===== config.mk =====
export PLATFORM = asap7
export DESIGN_NAME = if_fetch
export DESIGN_NICKNAME = d
export VERILOG_FILES = /design/src/rtl/if_fetch.sv
export SDC_FILE = /design/constraint.sdc
export NUM_CORES = 1
export LEC_CHECK = 0
export BUFFER_PORTS_ARGS = -buffer_cell BUFx3_ASAP7_75t_R
export CAP_MARGIN = 20
export CORE_ASPECT_RATIO = 1.1
export CORE_MARGIN = 1
export CORE_UTILIZATION = 25
export CORNER = WC
export DETAILED_ROUTE_END_ITERATION = 10
export GPL_ROUTABILITY_DRIVEN = 0
export HOLD_SLACK_MARGIN = 6.0
export SYNTH_ARGS = -nofsm -noshare
export SYNTH_HDL_FRONTEND = slang
export SYNTH_SLANG_ARGS = --single-unit
export TNS_END_PERCENT = 30

===== constraint.sdc =====
# times in ps, capacitances in fF
create_clock -name clk -period 643 [get_ports clk]
set_input_delay 160.75 -clock clk [delete_from_list [all_inputs] [get_ports clk]]
set_output_delay 160.75 -clock clk [all_outputs]
set_load 5 [all_outputs]

===== src/rtl/if_fetch.sv =====
`default_nettype none
// ============================================================================
// Module   : if_fetch
// Purpose  : Instruction-fetch stage feeding IF/ID; single-outstanding memory
//            requests with stall hold, redirect and bubble insertion.
// Revision : 1.0 - initial release
// ============================================================================
module if_fetch #(
    parameter logic [31:0] RESET_PC = 32'h0000_0000,
    parameter logic [31:0] NOP_INST = 32'h0000_0013
) (
    input  logic        clk,
    input  logic        rst,
    input  logic        i_stall,
    input  logic        i_redirect,
    input  logic [31:0] i_redirect_pc,
    output logic        o_imem_req,
    output logic [31:0] o_imem_addr,
    input  logic        i_imem_ack,
    input  logic [31:0] i_imem_rdata,
    output logic [31:0] o_pc,
    output logic [31:0] o_inst,
    output logic        o_valid
);

    localparam logic [1:0] c_IDLE = 2'd0;
    localparam logic [1:0] c_REQ  = 2'd1;
    localparam logic [1:0] c_HOLD = 2'd2;
    localparam logic [1:0] c_DROP = 2'd3;

    logic [1:0]  r_state_q,      w_state_d;
    logic [31:0] r_pc_q,         w_pc_d;
    logic [31:0] r_drop_addr_q,  w_drop_addr_d;
    logic [31:0] r_out_pc_q,     w_out_pc_d;
    logic [31:0] r_out_inst_q,   w_out_inst_d;
    logic        r_out_valid_q,  w_out_valid_d;
    logic [31:0] r_skid_pc_q,    w_skid_pc_d;
    logic [31:0] r_skid_inst_q,  w_skid_inst_d;
    logic        r_skid_valid_q, w_skid_valid_d;

    always_comb begin
        w_state_d      = r_state_q;
        w_pc_d         = r_pc_q;
        w_drop_addr_d  = r_drop_addr_q;
        w_out_pc_d     = r_out_pc_q;
        w_out_inst_d   = r_out_inst_q;
        w_out_valid_d  = r_out_valid_q;
        w_skid_pc_d    = r_skid_pc_q;
        w_skid_inst_d  = r_skid_inst_q;
        w_skid_valid_d = r_skid_valid_q;

        case (r_state_q)
            c_IDLE: w_state_d = c_REQ;
            c_REQ: begin
                if (i_imem_ack && !i_stall) begin
                    w_out_pc_d    = r_pc_q;
                    w_out_inst_d  = i_imem_rdata;
                    w_out_valid_d = 1'b1;
                    w_pc_d        = r_pc_q + 32'd4;
                end else if (!i_imem_ack && !i_stall) begin
                    w_out_valid_d = 1'b0;
                    w_out_inst_d  = NOP_INST;
                end else if (i_imem_ack && i_stall) begin
                    // Downstream is frozen: park the returned word until release.
                    w_skid_pc_d    = r_pc_q;
                    w_skid_inst_d  = i_imem_rdata;
                    w_skid_valid_d = 1'b1;
                    w_pc_d         = r_pc_q + 32'd4;
                    w_state_d      = c_HOLD;
                end
            end
            c_HOLD: begin
                if (!i_stall) begin
                    w_out_pc_d     = r_skid_pc_q;
                    w_out_inst_d   = r_skid_inst_q;
                    w_out_valid_d  = r_skid_valid_q;
                    w_skid_valid_d = 1'b0;
                    w_state_d      = c_REQ;
                end
            end
            c_DROP: begin
                if (i_imem_ack) begin
                    w_state_d = c_REQ;
                end
            end
            default: w_state_d = c_IDLE;
        endcase

        // Redirect outranks stall; an unacked request must still complete at its old address.
        if (i_redirect) begin
            w_pc_d         = {i_redirect_pc[31:2], 2'b00};
            w_out_valid_d  = 1'b0;
            w_out_inst_d   = NOP_INST;
            w_skid_valid_d = 1'b0;
            if (r_state_q == c_REQ) begin
                w_drop_addr_d = r_pc_q;
            end
            if (((r_state_q == c_REQ) || (r_state_q == c_DROP)) && !i_imem_ack) begin
                w_state_d = c_DROP;
            end else begin
                w_state_d = c_REQ;
            end
        end
    end

    always_ff @(posedge clk) begin
        if (rst) begin
            r_state_q      <= c_IDLE;
            r_pc_q         <= RESET_PC;
            r_drop_addr_q  <= 32'd0;
            r_out_pc_q     <= 32'd0;
            r_out_inst_q   <= NOP_INST;
            r_out_valid_q  <= 1'b0;
            r_skid_pc_q    <= 32'd0;
            r_skid_inst_q  <= NOP_INST;
            r_skid_valid_q <= 1'b0;
        end else begin
            r_state_q      <= w_state_d;
            r_pc_q         <= w_pc_d;
            r_drop_addr_q  <= w_drop_addr_d;
            r_out_pc_q     <= w_out_pc_d;
            r_out_inst_q   <= w_out_inst_d;
            r_out_valid_q  <= w_out_valid_d;
            r_skid_pc_q    <= w_skid_pc_d;
            r_skid_inst_q  <= w_skid_inst_d;
            r_skid_valid_q <= w_skid_valid_d;
        end
    end

    assign o_imem_req  = (r_state_q == c_REQ) || (r_state_q == c_DROP);
    assign o_imem_addr = (r_state_q == c_DROP) ? r_drop_addr_q : r_pc_q;
    assign o_pc        = r_out_pc_q;
    assign o_inst      = r_out_inst_q;
    assign o_valid     = r_out_valid_q;

endmodule
`default_nettype wire

### Yosys cells after proc, flatten, opt, wreduce, memory -nomap -nowiden

Index checks and enable logic that the tools add are counted.

| word-level totals | value |
|---|---|
| bits in registers | 196 |
| bits in latches | 0 |
| RAM bits | 0 |
| bits in read-only memories | 0 |
| input port bits | 69 |
| output and inout bits | 98 |
| word-level logic and storage cells | 80 |
| memories kept | 0 |

| cells by class | value |
|---|---|
| add/sub/neg operators | 1 |
| multipliers | 0 |
| div/mod/pow operators | 0 |
| $lt $le $gt $ge | 0 |
| equal/unequal tests | 16 |
| shift-type cells | 0 |
| muxes and demuxes | 30 |
| bitwise logic cells | 2 |
| reductions and logical operators | 21 |

Operator list:

| cell | number |
|---|---|
| $mux W32 | 11 |
| $pmux W32 S2 | 2 |
| $add A32 B3 Y32 const B | 1 |
| $ne A3 B3 Y1 const B | 7 |
| $mux W2 | 7 |
| $ne A2 B2 Y1 const B | 6 |
| $reduce_and A3 Y1 | 4 |
| $reduce_and A5 Y1 | 2 |
| $pmux W2 S4 | 1 |
| $mux W1 | 7 |
| $reduce_bool A2 Y1 | 3 |
| $eq A2 B2 Y1 const B | 2 |
| $logic_and A1 B1 Y1 | 4 |
| $pmux W1 S2 | 2 |
| $reduce_and A4 Y1 | 1 |
| $reduce_bool A3 Y1 | 1 |
| $eq A2 B1 Y1 const B | 1 |
| $logic_not A1 Y1 | 2 |
| $logic_not A2 Y1 | 1 |
| $not A1 Y1 | 2 |
| $reduce_and A2 Y1 | 1 |
| $reduce_or A2 Y1 | 1 |
| $logic_or A1 B1 Y1 | 1 |

### Depth between registers and ports, before layout

| depth | value |
|---|---|
| word-level depth | 6 |
| gate-level depth with buffers | 8 |
| mapped depth without buffers | 5 |

### Worst setup path after synthesis

OpenSTA, ideal clock, no wires.

| timing path | value |
|---|---|
| path type | flip-flop to output port |
| from | register r_state_q[0] |
| to | output port o_imem_addr[10] |
| arrival time | 363.6 ps |
| required time | 482.2 ps |
| setup slack | 118.6 ps |
| cell stages (with the launch flop) | 7 |
| buffers on the path | 3 |
| cells stage by stage | DFFHQNx1 BUFx2 BUFx2 NOR2x1 BUFx2 NAND2x1 OA21x2 |

| between the ends | value |
|---|---|
| longest elaborated chain between the ends | 2 |

Ends and longest elaborated chain:

| item | line | text |
|---|---|---|
| start, declared | 31 | `logic [1:0] r_state_q, w_state_d;` |
| start signal, assigned | 108 | `r_state_q <= c_IDLE;` |
| start signal, assigned | 118 | `r_state_q <= w_state_d;` |
| $eq A2 B2 Y1 | 131 | `assign o_imem_addr = (r_state_q == c_DROP) ? r_drop_addr_q : r_pc_q;` |
| $mux W32 | 131 |  |
| end, declared | 18 | `output logic [31:0] o_imem_addr,` |

No other way between the ends.

### Worst setup path in the final report

| timing path | value |
|---|---|
| from | register r_state_q[1] |
| to | output port o_imem_addr[29] |

The elaborated chain is that of the path after synthesis.

==> flow_summary_export.csv <==
group,metric,value,unit
status,outcome,"complete, but fails checks",
status,violated_checks,"setup timing",
cts,ctsRootBufferMaster,"BUFx8_ASAP7_75t_R",
yosys,synth.avg_cell_area,0.1230,µm²
layout,fraction_of_layout_cells_with_a_size_suffix_above_1,43.30,%
layout,finalNetCount,1213,
yosys,netlist-cell-type-count,32,
timing,clock-skew-final,16.05,ps
worst_setup_path,worst_path_max_delay_cell,"DFFHQNx1_ASAP7_75t_R",
timing,timing.final.crit_share,101.9,%
layout,antenna_diodes,0,
floorplanning,core_area,567.4,µm²
floorplanning,floorplan.rows,92,
worst_setup_path,rr_startpoint,"r_state_q[1]",
yosys,synthesis.yosys.warnings,1,
yosys,synth_largest_area_cell,"DFFHQNx1_ASAP7_75t_R",
timing,maxClockFrequency,1526,MHz
worst_setup_path,cp-start-kind,"register",
floorplanning,start_util,25.38,%
floorplanning,die_height,27.17,µm
worst_setup_path,cp-startpoint,"r_state_q[1]",
worst_setup_path,critical_path.cell_chain,"NOR2x1 -> BUFx8 -> NAND2x1 -> OA21x2 -> BUFx3",
cts,worst_setup_hold_path_clk_slew,22,ps
placed_design,placed_area,147.7,µm²
cts,worstSkewPairLatency,126,ps
layout,post-route-cell-area,156.4,µm²
placed_design,pre_cts_slack,83.84,ps
detailed_routing,routedLengthm2,1.428,mm
detailed_routing,drt-vias-per-instance,7.477,
layout,fillCellCount,2446,
cts,cts_tree,"done",
cts,clockBufferDepth,2,
worst_setup_path,worst_setup_path_endpoint,"o_imem_addr[29]",
layout,area.growth.synth_to_final,8.626,%
detailed_routing,initialDrtViolationCount,261,
timing,tns,-75.78,ps
detailed_routing,wl_per_cell,2.610,µm
worst_setup_path,path_depth,5,
run,max_cap_violations,0,
yosys,yosys-top-cells-area,"DFFHQNx1_ASAP7_75t_R 38%, OA211x2_ASAP7_75t_R 13%, BUFx2_ASAP7_75t_R 11%, NAND2x1_ASAP7_75t_R 6.9%, INVx1_ASAP7_75t_R 4.5%",
worst_setup_path,worst_path_dominant_cell_family,"flip-flops",
grt,first_global_vias,8873,
detailed_routing,drcViolationCount,0,
worst_setup_path,crit_buf_inv,2,
worst_setup_path,end_kind,"output pin",
timing,holdWs,76.65,ps
grt,grt_overflow_total,0,
cts,cts_sinks,188,
worst_setup_path,timing.critical_path.fanout_max,60,
power_and_ir_drop,total_leakage_power,2001,nW
grt,grt_use_total,6.233,%
worst_setup_path,rr_worst_depth,6,
timing,timing.final.setup_violations,11,
worst_setup_path,critPathMaxStageDelay,110,ps
timing,worst_setup_slack_final,-12.13,ps
yosys,syn-instance-count,1171,
power_and_ir_drop,total_power,745.6,µW
timing,worst_pin_slew,280.9,ps
grt,grt_first_pass_wirelength,5.155,mm
worst_hold_path,holdCritStartpoint,"i_redirect_pc[13]",
detailed_routing,m4RoutedLength,322,µm
timing,pins_over_their_slew_limit,0,
yosys,yosys_register_bits,188,
timing,hold_violations,0,
yosys,yosys.area.top_type_share,38.07,%
layout,final_core_utilization,27.57,%
placed_design,detailed_place_hpwl,2.366,mm
floorplanning,io_pins,167,
floorplanning,die_area,676.1,µm²
detailed_routing,first_pass_iters,4,
detailed_routing,detailed_routed_wire_length_on_m3,1.640,mm
floorplanning,die_width,24.88,µm
power_and_ir_drop,irDropWorstVdd,1.530,mV
yosys,synthesis.area,144.0,µm²
grt,pin_count_of_the_biggest_net_entering_global_routing,81,
timing,period_minus_slack,655.1,ps
power_and_ir_drop,power_density,4767,nW/µm²
yosys,synth.yosys.seq_area_share,38.07,%
worst_setup_path,crit_arrival,494,ps
detailed_routing,detailroute.via_count,10030,
layout,final_cell_count_no_fill,1341,
cts,numCtsBuffers,17,
worst_setup_path,worstPathRequired,482,ps
placed_design,dpl.cell_count,1306,
cts,ctsHtreeMaxLevel,4,
worst_setup_path,timing.reg2reg.setup_slack,117,ps
worst_hold_path,hold_path.class,"input pin to register",
placed_design,port-buffer-count,160,
detailed_routing,ant_nets,0,
worst_setup_path,criticalPathCategory,"register to output pin",
worst_setup_path,regToRegEndpoint,"o_inst[27]",
detailed_routing,totalWireLength,3.500,mm
timing,worst_case_headroom_to_the_max_slew_limit,12.23,%
## cells in the final DEF (no fill, tap or decap), types with 3 or more instances in the layout
master                instances
INVx6_ASAP7_75t_R             4
OA21x2_ASAP7_75t_R           45
TIELOx1_ASAP7_75t_R           4
AND2x2_ASAP7_75t_R           12
NAND2x1_ASAP7_75t_R         113
OA211x2_ASAP7_75t_R         155
AO21x1_ASAP7_75t_R           38
AOI211x1_ASAP7_75t_R         30
NOR2x1_ASAP7_75t_R           23
OAI21x1_ASAP7_75t_R           8
AO221x1_ASAP7_75t_R          33
BUFx2_ASAP7_75t_R            21
OR2x2_ASAP7_75t_R            43
INVx1_ASAP7_75t_R           145
AO32x1_ASAP7_75t_R           15
INVx5_ASAP7_75t_R             3
OR4x1_ASAP7_75t_R            13
XNOR2x2_ASAP7_75t_R           8
DFFHQNx1_ASAP7_75t_R        187
XOR2x2_ASAP7_75t_R            3
BUFx24_ASAP7_75t_R            3
OR3x1_ASAP7_75t_R            22
AND3x1_ASAP7_75t_R            9
AO22x1_ASAP7_75t_R           10
BUFx16f_ASAP7_75t_R          16
OR4x2_ASAP7_75t_R             6
BUFx3_ASAP7_75t_R           166
OR5x1_ASAP7_75t_R             3
## how the worst min path moves through the flow
stage	endpoint	cells past startpoint
finish	r_pc_q[13]	3
global route	r_pc_q[13]	3
CTS	r_pc_q[13]	3
detailed placement	o_pc[13]	1
global placement	o_pc[20]	1
floorplan	o_pc[10]	1
## worst min-delay path, stage by stage
cell,delay [ps]
BUFx3_ASAP7_75t_R,23
NAND2x1_ASAP7_75t_R,15
AOI21x1_ASAP7_75t_R,15
## final cells by class
class                      count  area (µm²)  area share, %
tap                          184       5.365          3.430
multi-input combinational    597       64.72          41.37
sequential                   188       54.84          35.05
inverter                     147       6.488          4.148
tie                            4      0.1750         0.1118
clock inverter                 9       1.473         0.9414
clock buffer                  23       6.926          4.427
timing repair buffer         189       16.45          10.51
## layer usage
| layer | part of all wire (%) | global-route usage (%) | up-vias |
|---|---|---|---|
| M6 | 0 | 0 | 0 |
| M4 | 9.2 | 2.136 | 112 |
| M1 | - | - | 3792 |
| M5 | 3.1 | 1.977 | 0 |
| M3 | 47 | 11.91 | 621 |
| M2 | 41 | 14.50 | 5501 |
| M7 | 0 | 0 | - |
## cells in the mapped netlist
cell                    n
OA211x2_ASAP7_75t_R   155
OR5x1_ASAP7_75t_R       3
AO22x1_ASAP7_75t_R     10
AND2x2_ASAP7_75t_R     12
OA21x2_ASAP7_75t_R     45
AND3x1_ASAP7_75t_R      9
NOR2x1_ASAP7_75t_R     23
XNOR2x2_ASAP7_75t_R     8
BUFx3_ASAP7_75t_R      12
AOI21x1_ASAP7_75t_R     2
BUFx4f_ASAP7_75t_R      1
OR2x2_ASAP7_75t_R      43
AOI211x1_ASAP7_75t_R   30
XOR2x2_ASAP7_75t_R      3
OR3x1_ASAP7_75t_R      22
INVx1_ASAP7_75t_R     147
AO32x1_ASAP7_75t_R     15
OAI21x1_ASAP7_75t_R     8
OR5x2_ASAP7_75t_R       1
AO21x1_ASAP7_75t_R     38
TIELOx1_ASAP7_75t_R     1
OAI22x1_ASAP7_75t_R     1
BUFx5_ASAP7_75t_R       1
NAND2x1_ASAP7_75t_R   114
OA31x2_ASAP7_75t_R      1
DFFHQNx1_ASAP7_75t_R  188
OR4x2_ASAP7_75t_R       6
AO221x1_ASAP7_75t_R    33
OR2x4_ASAP7_75t_R       2
OR4x1_ASAP7_75t_R      13
BUFx6f_ASAP7_75t_R      6
BUFx2_ASAP7_75t_R     218
## cell families after synthesis
family	share of synthesized area, %
buffers and inverters	17.00
other	0.03037
XOR/XNOR	1.225
AO/OA/AOI/OAI	28.23
AND/OR/NAND/NOR	15.45
flip-flops	38.07
## power breakdown
part	switching, mW	leakage, nW	internal [mW]
Combinational	0.0651	1320	0.0560
Clock	0.124	169	0.191
Sequential	0.0121	508	0.296
Total	0.201	2000	0.543
## state kept, by name, indices dropped and copies added, names as in the netlist
name / cells
o_inst: 32
r_skid_inst_q: 32
o_pc: 30
r_drop_addr_q: 30
r_pc_q: 30
r_skid_pc_q: 30
r_state_q: 2
o_valid: 1
r_skid_valid_q: 1
## repair_timing
item | 4_1_cts | 5_1_grt
gates resized for setup | 1 | 2
hold buffers | 0 | 0
endpoints found under the setup margin | 30 | 29
setup buffers | 0 | 3
gates cloned | 0 | 0
Power figures use the tool's default switching activity.
